--- src/rtl/multi_collision_resolver_pkg.sv ---
// Shared types and constants for the multi-entity collision resolver:
// FSM encoding, probe direction indices, entity state field positions.
package multi_collision_resolver_pkg;

    typedef enum logic [2:0] {
        S_IDLE  = 3'd0,
        S_SNAP  = 3'd1,
        S_SCAN  = 3'd2,
        S_FLUSH = 3'd3,
        S_DONE  = 3'd4
    } state_t;

    typedef enum logic [1:0] {
        DIR_DOWN  = 2'd0,
        DIR_UP    = 2'd1,
        DIR_LEFT  = 2'd2,
        DIR_RIGHT = 2'd3
    } dir_t;

    localparam int X_MSB = 31;
    localparam int X_LSB = 22;
    localparam int Y_MSB = 21;
    localparam int Y_LSB = 12;

    localparam int COORD_W = 10;
    localparam int PIDX_W  = 5;   // up to 8 entities x 4 directions

    // One in-flight level read awaiting its blockType result
    typedef struct packed {
        logic              vld;
        logic              oob;
        logic [PIDX_W-1:0] idx;
    } cap_t;

endpackage

--- src/rtl/multi_collision_resolver_probe_addr_gen.sv ---
// Combinational probe address generator: entity origin + direction ->
// probe coordinate, with out-of-bounds detection in 11-bit arithmetic.
module probe_addr_gen
    import multi_collision_resolver_pkg::*;
#(
    parameter int ENT_W = 16,
    parameter int ENT_H = 16,
    parameter int SCR_W = 640,
    parameter int SCR_H = 480
) (
    input  logic [COORD_W-1:0] ent_x,
    input  logic [COORD_W-1:0] ent_y,
    input  dir_t               dir,
    output logic [COORD_W-1:0] probe_x,
    output logic [COORD_W-1:0] probe_y,
    output logic               oob
);

    logic [COORD_W:0] px;
    logic [COORD_W:0] py;

    always_comb begin
        px = {1'b0, ent_x};
        py = {1'b0, ent_y};
        case (dir)
            DIR_DOWN: begin
                px = {1'b0, ent_x} + 11'(ENT_W / 2);
                py = {1'b0, ent_y} + 11'(ENT_H);
            end
            DIR_UP: begin
                px = {1'b0, ent_x} + 11'(ENT_W / 2);
                py = {1'b0, ent_y} - 11'd1;
            end
            DIR_LEFT: begin
                px = {1'b0, ent_x} - 11'd1;
                py = {1'b0, ent_y} + 11'(ENT_H / 2);
            end
            DIR_RIGHT: begin
                px = {1'b0, ent_x} + 11'(ENT_W);
                py = {1'b0, ent_y} + 11'(ENT_H / 2);
            end
        endcase
        // MSB set means the subtraction wrapped below zero (or ran past 1023)
        oob     = px[COORD_W] | py[COORD_W] | (px >= 11'(SCR_W)) | (py >= 11'(SCR_H));
        probe_x = oob ? '0 : px[COORD_W-1:0];
        probe_y = oob ? '0 : py[COORD_W-1:0];
    end

endmodule

--- src/rtl/multi_collision_resolver.sv ---
// Multi-entity collision resolver: snapshots N_ENT entity states on a sim tick,
// probes four edge points per entity through one level read port, publishes flags.
// Optional per-entity scan enable via macro COLLISION_MASK_EN.
module multi_collision_resolver
    import multi_collision_resolver_pkg::*;
#(
    parameter int N_ENT = 4,
    parameter int ENT_W = 16,
    parameter int ENT_H = 16,
    parameter int SCR_W = 640,
    parameter int SCR_H = 480
) (
    input  logic                 clk,
    input  logic                 reset,
    input  logic                 sim_clk,
    input  logic [N_ENT*32-1:0]  ent_state,
`ifdef COLLISION_MASK_EN
    input  logic [N_ENT-1:0]     ent_mask,
`endif
    output logic [COORD_W-1:0]   x,
    output logic [COORD_W-1:0]   y,
    input  logic                 blockType,
    output logic [N_ENT*4-1:0]   col,
    output logic                 col_valid,
    output logic                 busy,
    output logic                 overrun
);

    localparam logic [PIDX_W-1:0] LAST_PROBE = PIDX_W'(4 * N_ENT - 1);

    state_t                   state;
    state_t                   state_nxt;
    logic                     scanning;

    logic [N_ENT-1:0][31:0]   ent_shadow;
    logic [N_ENT-1:0]         ent_en;
    logic [PIDX_W-1:0]        pidx;
    cap_t                     cap;
    logic [N_ENT*4-1:0]       work;
    logic [N_ENT*4-1:0]       work_nxt;
    logic [N_ENT*4-1:0]       en_bits;
    logic [COORD_W-1:0]       x_hold;
    logic [COORD_W-1:0]       y_hold;

    logic [31:0]              cur_ent;
    logic [COORD_W-1:0]       probe_x;
    logic [COORD_W-1:0]       probe_y;
    logic                     probe_oob;
    logic                     unused_fields;

    // State register
    always_ff @(posedge clk) begin
        if (reset) state <= S_IDLE;
        else       state <= state_nxt;
    end

    // Next-state logic
    always_comb begin
        state_nxt = state;
        case (state)
            S_IDLE:  if (sim_clk) state_nxt = S_SNAP;
            S_SNAP:  state_nxt = S_SCAN;
            S_SCAN:  if (pidx == LAST_PROBE) state_nxt = S_FLUSH;
            S_FLUSH: state_nxt = S_DONE;
            S_DONE:  state_nxt = S_IDLE;
            default: state_nxt = S_IDLE;
        endcase
    end

    // Output decode
    always_comb begin
        busy      = (state != S_IDLE);
        col_valid = (state == S_DONE);
        scanning  = (state == S_SCAN);
    end

    always_comb begin
        cur_ent = '0;
        for (int i = 0; i < N_ENT; i++)
            if (pidx[PIDX_W-1:2] == 3'(i)) cur_ent = ent_shadow[i];
    end

    probe_addr_gen #(
        .ENT_W (ENT_W),
        .ENT_H (ENT_H),
        .SCR_W (SCR_W),
        .SCR_H (SCR_H)
    ) u_probe (
        .ent_x   (cur_ent[X_MSB:X_LSB]),
        .ent_y   (cur_ent[Y_MSB:Y_LSB]),
        .dir     (dir_t'(pidx[1:0])),
        .probe_x (probe_x),
        .probe_y (probe_y),
        .oob     (probe_oob)
    );

    assign x = scanning ? probe_x : x_hold;
    assign y = scanning ? probe_y : y_hold;

    // Out-of-bounds probes never consult blockType
    always_comb begin
        work_nxt = work;
        for (int i = 0; i < N_ENT * 4; i++)
            if (cap.vld && cap.idx == PIDX_W'(i)) work_nxt[i] = cap.oob | blockType;
    end

    always_comb begin
        for (int i = 0; i < N_ENT; i++) en_bits[4*i +: 4] = {4{ent_en[i]}};
    end

    always_comb begin
        unused_fields = 1'b0;
        for (int i = 0; i < N_ENT; i++)
            unused_fields = unused_fields ^ (^ent_shadow[i][Y_LSB-1:0]);
    end

`ifdef COLLISION_MASK_EN
    always_ff @(posedge clk) begin
        if (reset)                 ent_en <= '0;
        else if (state == S_SNAP)  ent_en <= ent_mask;
    end
`else
    assign ent_en = '1;
`endif

    always_ff @(posedge clk) begin
        if (reset) begin
            ent_shadow <= '0;
            pidx       <= '0;
            cap        <= '0;
            work       <= '0;
            col        <= '0;
            overrun    <= 1'b0;
            x_hold     <= '0;
            y_hold     <= '0;
        end else begin
            if (sim_clk && state != S_IDLE) overrun <= 1'b1;
            if (state == S_SNAP) begin
                ent_shadow <= ent_state;
                pidx       <= '0;
            end
            if (scanning) begin
                pidx   <= pidx + 1'b1;
                x_hold <= probe_x;
                y_hold <= probe_y;
            end
            cap.vld <= scanning;
            cap.oob <= probe_oob;
            cap.idx <= pidx;
            work    <= work_nxt;
            // Whole-vector publish lands on entry to DONE, alongside col_valid
            if (state == S_FLUSH) col <= work_nxt & en_bits;
        end
    end

endmodule

--- config.mk ---
export PLATFORM = asap7
export DESIGN_NAME = multi_collision_resolver
export DESIGN_NICKNAME = d
export VERILOG_FILES = /design/src/rtl/multi_collision_resolver_pkg.sv /design/src/rtl/multi_collision_resolver_probe_addr_gen.sv /design/src/rtl/multi_collision_resolver.sv
export SDC_FILE = /design/constraint.sdc
export NUM_CORES = 1
export LEC_CHECK = 0
export ABC_AREA = 1
export BUFFER_PORTS_ARGS = -buffer_cell BUFx2_ASAP7_75t_R
export CAP_MARGIN = 10
export CORE_MARGIN = 1.2
export CORE_UTILIZATION = 37
export CORNER = BC
export CTS_CLUSTER_DIAMETER = 5
export DETAILED_ROUTE_END_ITERATION = 10
export PLACE_DENSITY_LB_ADDON = 0.12
export SYNTH_ARGS = -nofsm -noshare
export SYNTH_HDL_FRONTEND = slang
export SYNTH_SLANG_ARGS = --single-unit
--- constraint.sdc ---
# times in ps, capacitances in fF
create_clock -name clk -period 460 [get_ports clk]
set_input_delay 23 -clock clk [delete_from_list [all_inputs] [get_ports clk]]
set_output_delay 23 -clock clk [all_outputs]
set_load 2 [all_outputs]
Word level (Yosys, flattened, before mapping):

Index checks and enable logic that the tools add are counted.

* word-level logic and storage cells: 112
* register bits: 196
* output and inout port bits: 39
* input bits: 132

* muxes and demuxes: 31
* magnitude comparators: 2
* reductions and logical operators: 26
* bitwise gates (word level): 4
* add/sub/neg operators: 7
* equal/unequal tests: 28

Operators with widths (count)
* two-way mux 32 bit: 4
* case mux 11 bit (3 select lines): 2
* == test 5 x 4 -> 1 bit (second input constant): 9
* two-way mux 10 bit: 4
* adder 10 x 4 -> 11 bit (second input constant): 2
* adder 10 x 5 -> 11 bit (second input constant): 2
* subtractor 10 x 1 -> 11 bit (second input constant): 2
* == test 5 x 3 -> 1 bit (second input constant): 4
* logical AND 1 bit: 17
* two-way mux 1 bit: 16
* == test 3 x 2 -> 1 bit (second input constant): 4
* case mux 3 bit (4 select lines): 1
* >= comparator 11 x 10 -> 1 bit (second input constant): 1
* >= comparator 11 x 9 -> 1 bit (second input constant): 1
* == test 5 x 2 -> 1 bit (second input constant): 2
* two-way mux 5 bit: 2
* == test 3 x 1 -> 1 bit (second input constant): 2
* logical NOT 3 bit: 2
* two-way mux 3 bit: 2
* adder 5 x 1 -> 5 bit (second input constant): 1
* == test 5 x 1 -> 1 bit (second input constant): 1
* logical NOT 5 bit: 1
* == test 2 bit (second input constant): 2
* OR 1 bit: 4
* 9 further kinds: 10

Depth between registers and ports, before layout:

Gate-level depths: netlist of run 1.

* word-level depth: 12
* depth in mapped cells: 19
* depth with buffers taken out: 17

By module:

Synthesis of run 1 repeated with hierarchy kept, for this count alone.

* cell total of the unflattened synthesis: 1002
* area, all modules: 123.711 µm²

By module, submodules not included
* multi_collision_resolver: cells an instance 792, instances 1, area each 101.448 µm², sequential area each 43.157 µm²
* probe_addr_gen: cells an instance 210, instances 1, area each 22.264 µm², sequential area each 0.000 µm²

Least setup slack after synthesis of run 1:

OpenSTA, ideal clock, no wires.

* kind: reg2out
* start point: register pidx[3]
* end point: output y[2]
* cell stages (with the launch flop): 17
* slack: 120.3 ps
* arrival time: 316.7 ps
* required time: 437.0 ps
* buffers on the path: 2
* cells stage by stage: DFFHQNx1 > INVx3 > NAND2x2 > NOR2x2 > BUFx3 > AOI21x1 > NAND2x1 > NOR2x1 > NAND2x1 > NOR2x1 > NAND2x1 > OAI21x1 > XOR2x2 > AOI21x1 > BUFx6f > NAND3x2 > NAND2x1

* longest elaborated chain between the ends: 12
* elaborated cells between the ends (all ways): 23
* those cells by class: add/sub: 6; order compare: 2; eq/ne: 3; mux: 8; bitwise: 3; reduce/logical: 1

Ends and longest elaborated chain
* from (decl): RTL line multi_collision_resolver.sv:37 `logic [PIDX_W-1:0] pidx;`
* from (signal assigned): RTL line multi_collision_resolver.sv:143 `pidx <= pidx + 1'b1;`
* logical NOT 3 bit: RTL line multi_collision_resolver.sv:80 `if (pidx[PIDX_W-1:2] == 3'(i)) cur_ent = ent_shadow[i];`
* two-way mux 32 bit (3 in a row): RTL line multi_collision_resolver.sv:80
* two-way mux 32 bit (*): RTL line multi_collision_resolver.sv:80
* adder 10 x 4 -> 11 bit (tied with other cells): RTL line multi_collision_resolver_probe_addr_gen.sv:27, multi_collision_resolver_probe_addr_gen.sv:31
* case mux 11 bit (3 select lines): RTL line multi_collision_resolver_probe_addr_gen.sv:25 `case (dir)`
* >= comparator 11 x 10 -> 1 bit or OR 1 bit (tied branches): RTL line multi_collision_resolver_probe_addr_gen.sv:44 `oob = px[COORD_W] | py[COORD_W] | (px >= 11'(SCR_W)) | (py >= 11'(SCR_H));`
* OR 1 bit (2 in a row): RTL line multi_collision_resolver_probe_addr_gen.sv:44
* two-way mux 10 bit (*): RTL line multi_collision_resolver_probe_addr_gen.sv:46 `probe_y = oob ? '0 : py[COORD_W-1:0];`
* two-way mux 10 bit (*)
* to (decl): RTL line multi_collision_resolver.sv:21 `output logic [COORD_W-1:0] y,`

Mark *: on every way between the ends. The rest lies on a longest branch, timed or not.

Final worst setup path of run 1:

* start point: register pidx[3]
* end point: output x[6]

* longest elaborated chain between the ends: 12
* elaborated cells between the ends (all ways): 23
* those cells by class: add/sub: 6; order compare: 2; eq/ne: 3; mux: 8; bitwise: 3; reduce/logical: 1

Ends and longest elaborated chain
* logical NOT 3 bit: RTL line multi_collision_resolver.sv:80
* two-way mux 32 bit (3 in a row): RTL line multi_collision_resolver.sv:80
* two-way mux 32 bit (*): RTL line multi_collision_resolver.sv:80
* adder 10 x 4 -> 11 bit (tied with other cells): RTL line multi_collision_resolver_probe_addr_gen.sv:27, multi_collision_resolver_probe_addr_gen.sv:31
* case mux 11 bit (3 select lines): RTL line multi_collision_resolver_probe_addr_gen.sv:25
* >= comparator 11 x 10 -> 1 bit or OR 1 bit (tied branches): RTL line multi_collision_resolver_probe_addr_gen.sv:44
* OR 1 bit (2 in a row): RTL line multi_collision_resolver_probe_addr_gen.sv:44
* two-way mux 10 bit (*): RTL line multi_collision_resolver_probe_addr_gen.sv:45 `probe_x = oob ? '0 : px[COORD_W-1:0];`
* two-way mux 10 bit (*)
* to (decl): RTL line multi_collision_resolver.sv:20 `output logic [COORD_W-1:0] x,`

Marked as above.

==> out/metrics.csv, run 1 <==
metric,value,unit
worst_slew_pin_slew,206.6,ps
synthAdderAreaFrac,0,
pin_count,171,
grt_start_max_net_pins,65,
setup_slack,17.30,ps
postLayoutCoreUtil,0.4883,
combPwrFrac,0.351,
place.gp.congestion,0.5330,
drive_above_1_share,0.4989,
syn_avg_cell_area,0.1259,µm²
drt-m2-wl,1.343,mm
p_per_area,10700,nW/µm²
cp.arrival,420,ps
die-height,21.15,µm
drc_errors,0,
cts_buffers,17,
synth.top_cell.area_share,0.3318,
diodes,0,
netlist_top_cells_area,"DFFHQNx1, OA21x2, NAND2x1",
nets,1538,
period_share,0.9624,
via_per_inst,6.292,
synth_warnings,1,
finalMaxSlewViolations,0,
worst_setup_path_start_kind,flop,
hold_viol_final,0,
syn_nets,1165,
die-area,447.3,µm²
synthFlopType,DFFHQNx1,
drt_iter0_drc,161,
clk_path_buf_depth,2,
grt_pass1_wl,4.598,mm
reg2reg_from,pidx[3],
dp_hpwl,2.000,mm
synth_comb_area_leader,simple AND/OR/NAND/NOR gates,
swShare,0.3276,
fillers,1891,
post-route-min-period,442.7,ps
clkPwrFrac,0.302,
multi_input_area,76.84,µm²
crit_fanout,10,
yosysUniqueCellTypes,29,
grt_pass1_vias,9189,
synthSimpleGateAreaFrac,0.3144,
p_leak,113.2,nW
grt-ovfl-total,0,
clk_pin_slew_worst_paths,14,ps
worst_path_most_repeated_cell,NAND2x1,
dieWidth,21.15,µm
max_stage_delay,56,ps
wl_per_cell,1.869,µm
tns,0,ps
layout.area.seq,43.20,µm²
start_util,0.3792,
crit_path_end_kind,output pin,
synth_compound_area_frac,0.2570,
coreArea,343.0,µm²
place_area,139.0,µm²
row_count,68,
p_int,1.205,mW
cts_sinks,148,
vias,9784,
drv_cap,0,
h-tree-depth,4,
stdcell_area,167.5,µm²
crit_chain,NAND2x2 > NOR2x2 > BUFx6f > BUFx3 > NAND2x1 > NAND2x1 > NOR2x2 > NOR2x2 > XOR2x2 > NAND2x1 > NAND2x1 > NOR2x1 > NOR3x1 > AOI21x1 > BUFx12 > NAND3x2 > NAND2x1 > BUFx2,
irDropWorstVdd,0.003289,V
grt_usage,0.07915,
worst_ep_required_time,437,ps
yosysTopAreaCell,DFFHQNx1,
port_buffers,122,
crit_type,flop to output pin,
synthCells,1033,
hold_class,input port to flop,
cts-root-buf,BUFx4,
seqPwrFrac,0.347,
wl_m4,150,µm
clk_latency,65,ps
p_total,1.792,mW
syn_to_final_growth,28.77,%
finalClockSkew,4.313,ps
synth-xor-area-share,0.01356,
crit_path_start,pidx[3],
power.switching,0.5870,mW
drt_pre_antenna_iters,4,
ant_nets,0,
fmax,2.259,GHz
status,finished clean,
async_flop_share,0,
synthesis.area,130.1,µm²
cts_tree,done,
worstHoldStart,ent_state[119],
cp_slowest_cell,DFFHQNx2,
ys_ff_latch,148,
place_ws,36.52,ps
wl,2.907,mm
yosysSeqAreaShare,0.3318,
wl_m3,1.344,mm
finalSetupViolations,0,
slew_headroom,0.3544,
final cells by class:
cell class | instances | area share
Tap cell | 136 | 0.02368
Inverter | 119 | 0.03212
Timing Repair Buffer | 414 | 0.1909
Multi-Input combinational cell | 706 | 0.4587
Sequential cell | 148 | 0.2579
Clock inverter | 9 | 0.006877
Clock buffer | 23 | 0.02977
registers in the layout, indices dropped and copies added, names as in the netlist:
register and count:
ent_shadow 80, col 16, work 16, x_hold 10, y_hold 10, cap 7
pidx 5, state 3, overrun 1
critical path: cells and delay by family, from the launching register on:
| kind | cells | cell delay, ps |
|---|---|---|
| AOI/OAI and AO/OA | 1 | 12 |
| xor gates and xnor gates | 1 | 27 |
| buffers and inverters | 4 | 80 |
| DFF | 1 | 56 |
| and+or+nand+nor | 12 | 165 |
cells in the final DEF, fill, tap and decap left out, drive strengths merged:
cell type and count:
NAND3 36, AOI22 10, AND4 1, AOI21 59, AO21 50, INV 127
AND3 31, OA211 19, NOR2 108, AO32 3, AO22 2, CKINVDC 1
NOR3 16, XOR2 11, OA22 1, NAND2 168, OAI21 20, AND2 20
BUF 437, DFFHQN 148, OA21 151
synth_stat cells (2+ instances only):
cell / n
NAND2x2: 10
NOR2x2: 11
AND3x1: 31
NOR3x1: 16
BUFx2: 46
AO32x1: 3
BUFx6f: 6
NOR2x1: 97
XOR2x2: 11
AOI22x1: 10
OA211x2: 19
BUFx12f: 3
AOI21x1: 59
OA21x2: 151
AO21x1: 50
AO22x1: 2
NAND2x1: 158
OAI21x1: 20
NAND3x2: 20
AND2x2: 20
INVx1: 115
NAND3x1: 16
BUFx3: 4
DFFHQNx1: 148
INVx3: 3
routing by layer:
| layer | GRT usage | share of wire |
|---|---|---|
| M3 | 0.1486 | 0.46 |
| M5 | 0.01840 | 0.023 |
| M2 | 0.1959 | 0.46 |
| M7 | 0 | 0 |
| M6 | 0 | 0 |
| M4 | 0.02267 | 0.052 |
power groups by stage:
stage	Sequential [mW]	Clock, mW	Combinational, mW
after global routing	0.624	0.565	0.661
after floorplan	0.633	0	0.481
after detailed placement	0.638	0	0.543
final	0.622	0.541	0.630
after global placement	0.638	0	0.542
after CTS	0.622	0.549	0.615
final timing paths:
kind                                        end  slack (ps)  cells after the start
worst min-delay path            ent_shadow[119]           4                      4
worst min register to register          col[15]          45                      2
worst max-delay path                       x[6]          17                     18
worst max register to register        x_hold[5]         109                     17
what timing repair did:
action                                  4_1_cts  5_1_grt
setup buffers                                21       17
resized for setup                             9       18
hold buffers                                229        8
gates cloned                                  0        2
endpoints found under the setup margin       19       19
endpoints found under the hold margin        83        8
pin swaps                                     2       12
cells by family after synthesis:
logic type             after synthesis
buffers and inverters              179
AND/OR/NAND/NOR                    380
flip-flops                         148
XOR/XNOR                            11
AO/OA/AOI/OAI                      315
per-stage QoR:
step,hold WS [ps],cells
floorplan,28.57,1033
global placement,40.05,1246
detailed placement,40.10,1246
CTS,0.1240,1528
global route,0.2039,1555
finish,4.485,1555
Power figures use the tool's default switching activity.
==> inputs of run 2 (changes only) <==
--- a/config.mk
+++ b/config.mk
@@ -14,6 +14,7 @@
 export CTS_CLUSTER_DIAMETER = 5
 export DETAILED_ROUTE_END_ITERATION = 10
 export PLACE_DENSITY_LB_ADDON = 0.12
+export REMOVE_ABC_BUFFERS = 1
 export SYNTH_ARGS = -nofsm -noshare
 export SYNTH_HDL_FRONTEND = slang
 export SYNTH_SLANG_ARGS = --single-unit
==> run 2 against run 1 <==
Final cell count grew 0.96%. Via count is essentially flat. Count of clock-buffer cells in the layout shrank 3. Critical path type unchanged. Register-to-register slack lost 12 ps. Sequential power is essentially flat. Combinational power grew 2%. Setup slack gained 0.18 ps.
==> out/metrics.csv, run 2 (same netlist as run 1, synthesis figures left out) <==
metric,value,unit
status,finished clean,
instances_no_fill,1570,
via_per_inst,6.235,
holdPathStages,3,
p_leak,114.2,nW
dp_hpwl,1.943,mm
r2r_cells,20,
cts_buffers,17,
grt_usage,0.07795,
cts_tree,done,
ant_nets,0,
hold_viol_final,0,
layout.area.seq,43.20,µm²
reg2reg_from,pidx[4],
slew_headroom,0.3310,
dp_cells,1247,
r2r_slack,97,ps
finalMaxSlewViolations,0,
worst_ep_required_time,437,ps
place.gp.congestion,0.5282,
dieWidth,21.15,µm
postLayoutCoreUtil,0.4948,
top_register,ent_shadow,
drive_above_1_share,0.5021,
drt_iter0_drc,102,
nets,1553,
post-route-min-period,442.5,ps
wl_per_cell,1.822,µm
clk_latency,67,ps
place_ws,27.95,ps
p_total,1.812,mW
fillers,1913,
drv_cap,0,
place_area,139.0,µm²
final_common_cell,BUFx2,
grt-ovfl-total,0,
worst_slew_pin_slew,214.1,ps
min_to,x_hold[8],
coreArea,343.0,µm²
setup_slack,17.49,ps
diodes,0,
finalSetupViolations,0,
rsz0062_at_grt,yes,
crit_type,flop to output pin,
largest_register_ffs,80,
final_cell_mix,"BUFx2, NAND2x1, OA21x2, DFFHQNx1, INVx1",
clk_pin_slew_worst_paths,16,ps
grt_pass1_wl,4.539,mm
crit_path_end_kind,output pin,
worstReg2RegEnd,y_hold[1],
die-height,21.15,µm
worstHoldStart,reset,
fmax,2.260,GHz
row_count,68,
finalClockSkew,6.161,ps
wl,2.861,mm
irDropWorstVdd,0.003384,V
drc_errors,0,
vias,9789,
cts-root-buf,BUFx4,
hold_class,input port to flop,
grt_pass1_vias,9241,
p_per_area,10680,nW/µm²
multi_input_area,76.66,µm²
drt_pre_antenna_iters,3,
pin_count,171,
start_util,0.3792,
period_share,0.9620,
port_buffers,122,
cp.arrival,420,ps
clk_path_buf_depth,2,
h-tree-depth,4,
stdcell_area,169.7,µm²
grt_start_max_net_pins,74,
crit_fanout,10,
cts_sinks,148,
top_regs,"ent_shadow (80), col (16), work (16)",
syn_to_final_growth,30.50,%
worst_setup_path_start_kind,flop,
die-area,447.3,µm²
[run 2: cell types whose count changed in the layout (fill, tap and decap cells not counted), sizes merged]
cell,change
BUF,+12
INV,-3
CKINVDC,+6
[run 2: how the worst max path moves through the flow]
stage	startpoint	to	slack, ps	cells after the start
floorplan	pidx[2]	x[0]	-101	16
global placement	pidx[4]	y[0]	26	17
detailed placement	pidx[4]	y[0]	28	17
CTS	pidx[4]	y[0]	0.4	18
global route	pidx[4]	y[1]	-3	19
finish	pidx[4]	x[6]	17	20
[run 2: power breakdown]
| group | internal, mW | switching (mW) |
|---|---|---|
| combinational | 0.305 | 0.338 |
| sequential | 0.590 | 0.0306 |
| clock | 0.304 | 0.245 |
[run 2: critical path, stage by stage, from the launching register on]
cell      delay [ps]
DFFHQNx2          51
BUFx6f            18
INVx4              6
NOR2x2            15
BUFx4f            22
BUFx3             17
NAND3x1            8
NAND2x1           10
NOR2x1            15
NAND2x1           15
NOR2x1            17
BUFx3             18
NAND2x1            8
NAND2x1            8
AOI21x1           15
NOR3x1            18
AOI21x1           17
BUFx12            27
NAND3x2           10
NAND2x1           10
BUFx2             16
[run 2: layout make-up]
| class | count | area share |
|---|---|---|
| timing repair buffer | 429 | 0.1952 |
| sequential | 148 | 0.2545 |
| tap | 136 | 0.02336 |
| clock buffer | 20 | 0.02637 |
| inverter | 119 | 0.03170 |
| clock inverter | 12 | 0.01718 |
| multi-input combinational | 706 | 0.4516 |
[run 2: stage by stage]
| stage | hold slack [ps] | setup TNS, ps |
|---|---|---|
| final | 5.415 | 0 |
| after global placement | 40.03 | 0 |
| after detailed placement | 40.12 | 0 |
| after global routing | 2.149 | -5.936 |
| after floorplan | 17.73 | -5246 |
| after CTS | 0.1646 | 0 |
[run 2: timing repair]
action                                 4_1_cts  5_1_grt
pin swaps                                    2       19
resized for setup                            8       17
cloned                                       0        2
hold buffers                               232        9
endpoints found under the hold margin       91        9
setup endpoints to repair                   19       19
setup buffers                               17       31
[run 2: routing by layer]
| metal | track usage | vias to the layer above | wire length (µm) |
|---|---|---|---|
| M7 | 0 | - | 0 |
| M6 | 0 | 0 | 0 |
| M5 | 0.01973 | 0 | 71 |
| M4 | 0.02344 | 77 | 137 |
| M3 | 0.1487 | 262 | 1359 |
| M2 | 0.1880 | 5325 | 1291 |
| M1 | - | 4125 | - |
==> inputs of run 3 (changes only) <==
--- a/config.mk
+++ b/config.mk
@@ -5,9 +5,10 @@
 export SDC_FILE = /design/constraint.sdc
 export NUM_CORES = 1
 export LEC_CHECK = 0
-export ABC_AREA = 1
 export BUFFER_PORTS_ARGS = -buffer_cell BUFx2_ASAP7_75t_R
 export CAP_MARGIN = 10
+export CELL_PAD_IN_SITES_DETAIL_PLACEMENT = 0
+export CELL_PAD_IN_SITES_GLOBAL_PLACEMENT = 2
 export CORE_MARGIN = 1.2
 export CORE_UTILIZATION = 37
 export CORNER = BC
==> run 3 against run 2 <==
Clock skew shrank 1.1 ps. Fmax shrank 1.0%. Combinational power shrank 58%. Setup slack lost 4.5 ps. First-iteration DRC count grew to 2.9 times the previous value. Die area shrank 9.7%. Highest routed layer unchanged.
==> out/metrics.csv, run 3 <==
metric,value,unit
grt-ovfl-total,0,
ys_top_cells_by_count,"DFFHQNx1, NAND2x1, OA211x2",
syn_to_final_growth,28.76,%
post-route-min-period,447.0,ps
fmax,2.237,GHz
wl_per_cell,2.050,µm
worst_ep_required_time,437,ps
diodes,0,
postLayoutCoreUtil,0.4817,
dieWidth,20.10,µm
power.switching,0.3739,mW
row_count,65,
vias,9516,
cp_top_family,simple AND/OR/NAND/NOR gates,
nets,1353,
irDropWorstVdd,0.002769,V
clk_latency,65,ps
netlist_top_cells_area,"DFFHQNx1, OA211x2, NAND2x1",
ys_ff_latch,148,
hold_class,input port to flop,
wl,2.796,mm
largest_register_ffs,80,
coreArea,309.9,µm²
finalClockSkew,5.032,ps
ant_nets,0,
seqPwrFrac,0.407,
clk_path_buf_depth,2,
rsz0062_at_grt,no,
p_int,0.9642,mW
period_share,0.9717,
cts_sinks,148,
synth_warnings,1,
die-height,20.10,µm
p_leak,98.50,nW
finalMaxSlewViolations,0,
holdWs,3.074,ps
cts_tree,done,
drt_iter0_drc,300,
h-tree-depth,4,
yosysTopAreaCell,DFFHQNx1,
final_common_cell,BUFx2,
yosysSeqAreaShare,0.3723,
worst_setup_path_start_kind,flop,
syn_avg_cell_area,0.1291,µm²
pin_count,171,
synthFlopType,DFFHQNx1,
grt_usage,0.08232,
drive_above_1_share,0.5089,
crit_fanout,18,
clk_pin_slew_worst_paths,13,ps
combPwrFrac,0.204,
crit_path_end_kind,output pin,
top_register,ent_shadow,
drt_pre_antenna_iters,4,
top_regs,"ent_shadow (80), col (16), work (16)",
yosysUniqueCellTypes,41,
final_cell_mix,"BUFx2, DFFHQNx1, NAND2x1, OA211x2, INVx1",
cp_slowest_cell,DFFHQNx2,
worst_path_most_repeated_cell,OR4x1,
worst_slew_pin_slew,278.0,ps
cts_buffers,17,
drv_cap,0,
async_flop_share,0,
cts-root-buf,BUFx4,
finalSetupViolations,0,
die-area,404.0,µm²
wl_m3,1.293,mm
cp.arrival,424,ps
swShare,0.2794,
fillers,1666,
wl_m4,162,µm
p_per_area,8965,nW/µm²
dp_hpwl,1.816,mm
grt_pass1_vias,8694,
synthesis.area,115.9,µm²
drc_errors,0,
grt_start_max_net_pins,82,
start_util,0.3741,
path_buf_inv,3,
synthCells,898,
max_stage_delay,48,ps
synth.top_cell.area_share,0.3723,
port_buffers,122,
hold_viol_final,0,
slew_headroom,0.1313,
crit_chain,BUFx6f > INVx2 > AND2x2 > AOI21x1 > OR4x1 > OR3x1 > OA221x2 > OR4x1 > AND2x4 > AO32x1 > BUFx2,
yosysMostFrequentCell,DFFHQNx1,
drt-m2-wl,1.258,mm
via_per_inst,6.977,
clkPwrFrac,0.389,
status,finished clean,
crit_type,flop to output pin,
grt_pass1_wl,4.333,mm
place.gp.congestion,0.5602,
## run 3: cell types whose count changed after synthesis, sizes merged, moves of 19 or more
cell   before  now
OA21      151    9
OA211      19  110
NOR2      108   36
AOI21      59    8
INV       119   82
NAND2     168  133
NAND3      36    2
AO32        3   33
AND4        1   26
OR3         0   23
AO21       50   31
## run 3: area by class of cell
| type | instances | area [µm²] | share of cell area |
|---|---|---|---|
| multi-input cells | 592 | 63.36 | 0.4245 |
| flip-flops and latches | 148 | 43.19 | 0.2893 |
| repair buffers | 380 | 28.81 | 0.1930 |
| clock buffers | 21 | 4.345 | 0.02911 |
| well taps | 130 | 3.791 | 0.02540 |
| inverters | 82 | 3.660 | 0.02452 |
| clock inverters | 11 | 2.114 | 0.01416 |
## run 3: worst min-delay path: cells and delay by family
| kind | cells | cell delay, ps |
|---|---|---|
| compound gates | 1 | 21 |
| buf+inv | 3 | 34 |
## run 3: worst paths after layout
kind	startpoint	to	slack, ps	cells after the start
worst max-delay path	pidx[2]	y[5]	13	11
worst min-delay path	ent_state[48]	ent_shadow[48]	3	4
worst max register to register	pidx[3]	y_hold[7]	93	11
worst min register to register	y_hold[9]	y_hold[9]	44	2
## run 3: kinds of logic (layout without fill, tap and decap cells)
family / after synthesis / count (layout) / share of synthesized area
AO/OA/AOI/OAI: 252 / 252 / 0.2675
XOR/XNOR: 16 / 16 / 0.02214
buffers and inverters: 158 / 494 / 0.08326
flip-flops: 148 / 148 / 0.3723
AND/OR/NAND/NOR: 324 / 324 / 0.2548
## run 3: power groups by stage
stage	registers (mW)	logic [mW]	clock network [mW]
after floorplan	0.560	0.200	0
after global placement	0.561	0.218	0
after detailed placement	0.561	0.218	0
after CTS	0.545	0.259	0.528
after global routing	0.546	0.285	0.545
final	0.545	0.273	0.521
## run 3: layer usage
layer,global-route usage,vias up,share of wire
M1,-,3830,-
M2,0.2049,5235,0.45
M3,0.1537,373,0.46
M4,0.02116,78,0.058
M5,0.02224,0,0.029
M6,0,0,0
M7,0,-,0
## run 3: per-stage QoR
| step | cell area, µm² | setup TNS, ps | power [mW] | setup slack [ps] | std cells |
|---|---|---|---|---|---|
| 2_1_floorplan | 109.9 | -4539 | 0.7598 | -89.86 | 822 |
| 3_3_place_gp | 124.1 | 0 | 0.7788 | 45.66 | 1088 |
| 3_5_place_dp | 124.1 | 0 | 0.7781 | 46.40 | 1088 |
| 4_1_cts | 146.0 | 0 | 1.332 | 0.5174 | 1326 |
| 5_1_grt | 149.3 | 0 | 1.376 | 2.155 | 1364 |
| 6_report | 149.3 | 0 | 1.338 | 13.01 | 1364 |
## run 3: repair_timing
action                                  4_1_cts  5_1_grt
setup buffers                                10       12
pin swaps                                     2        3
hold buffers                                196       26
endpoints found under the setup margin       19       19
gates resized for setup                       6        5
hold endpoints to repair                     82       26
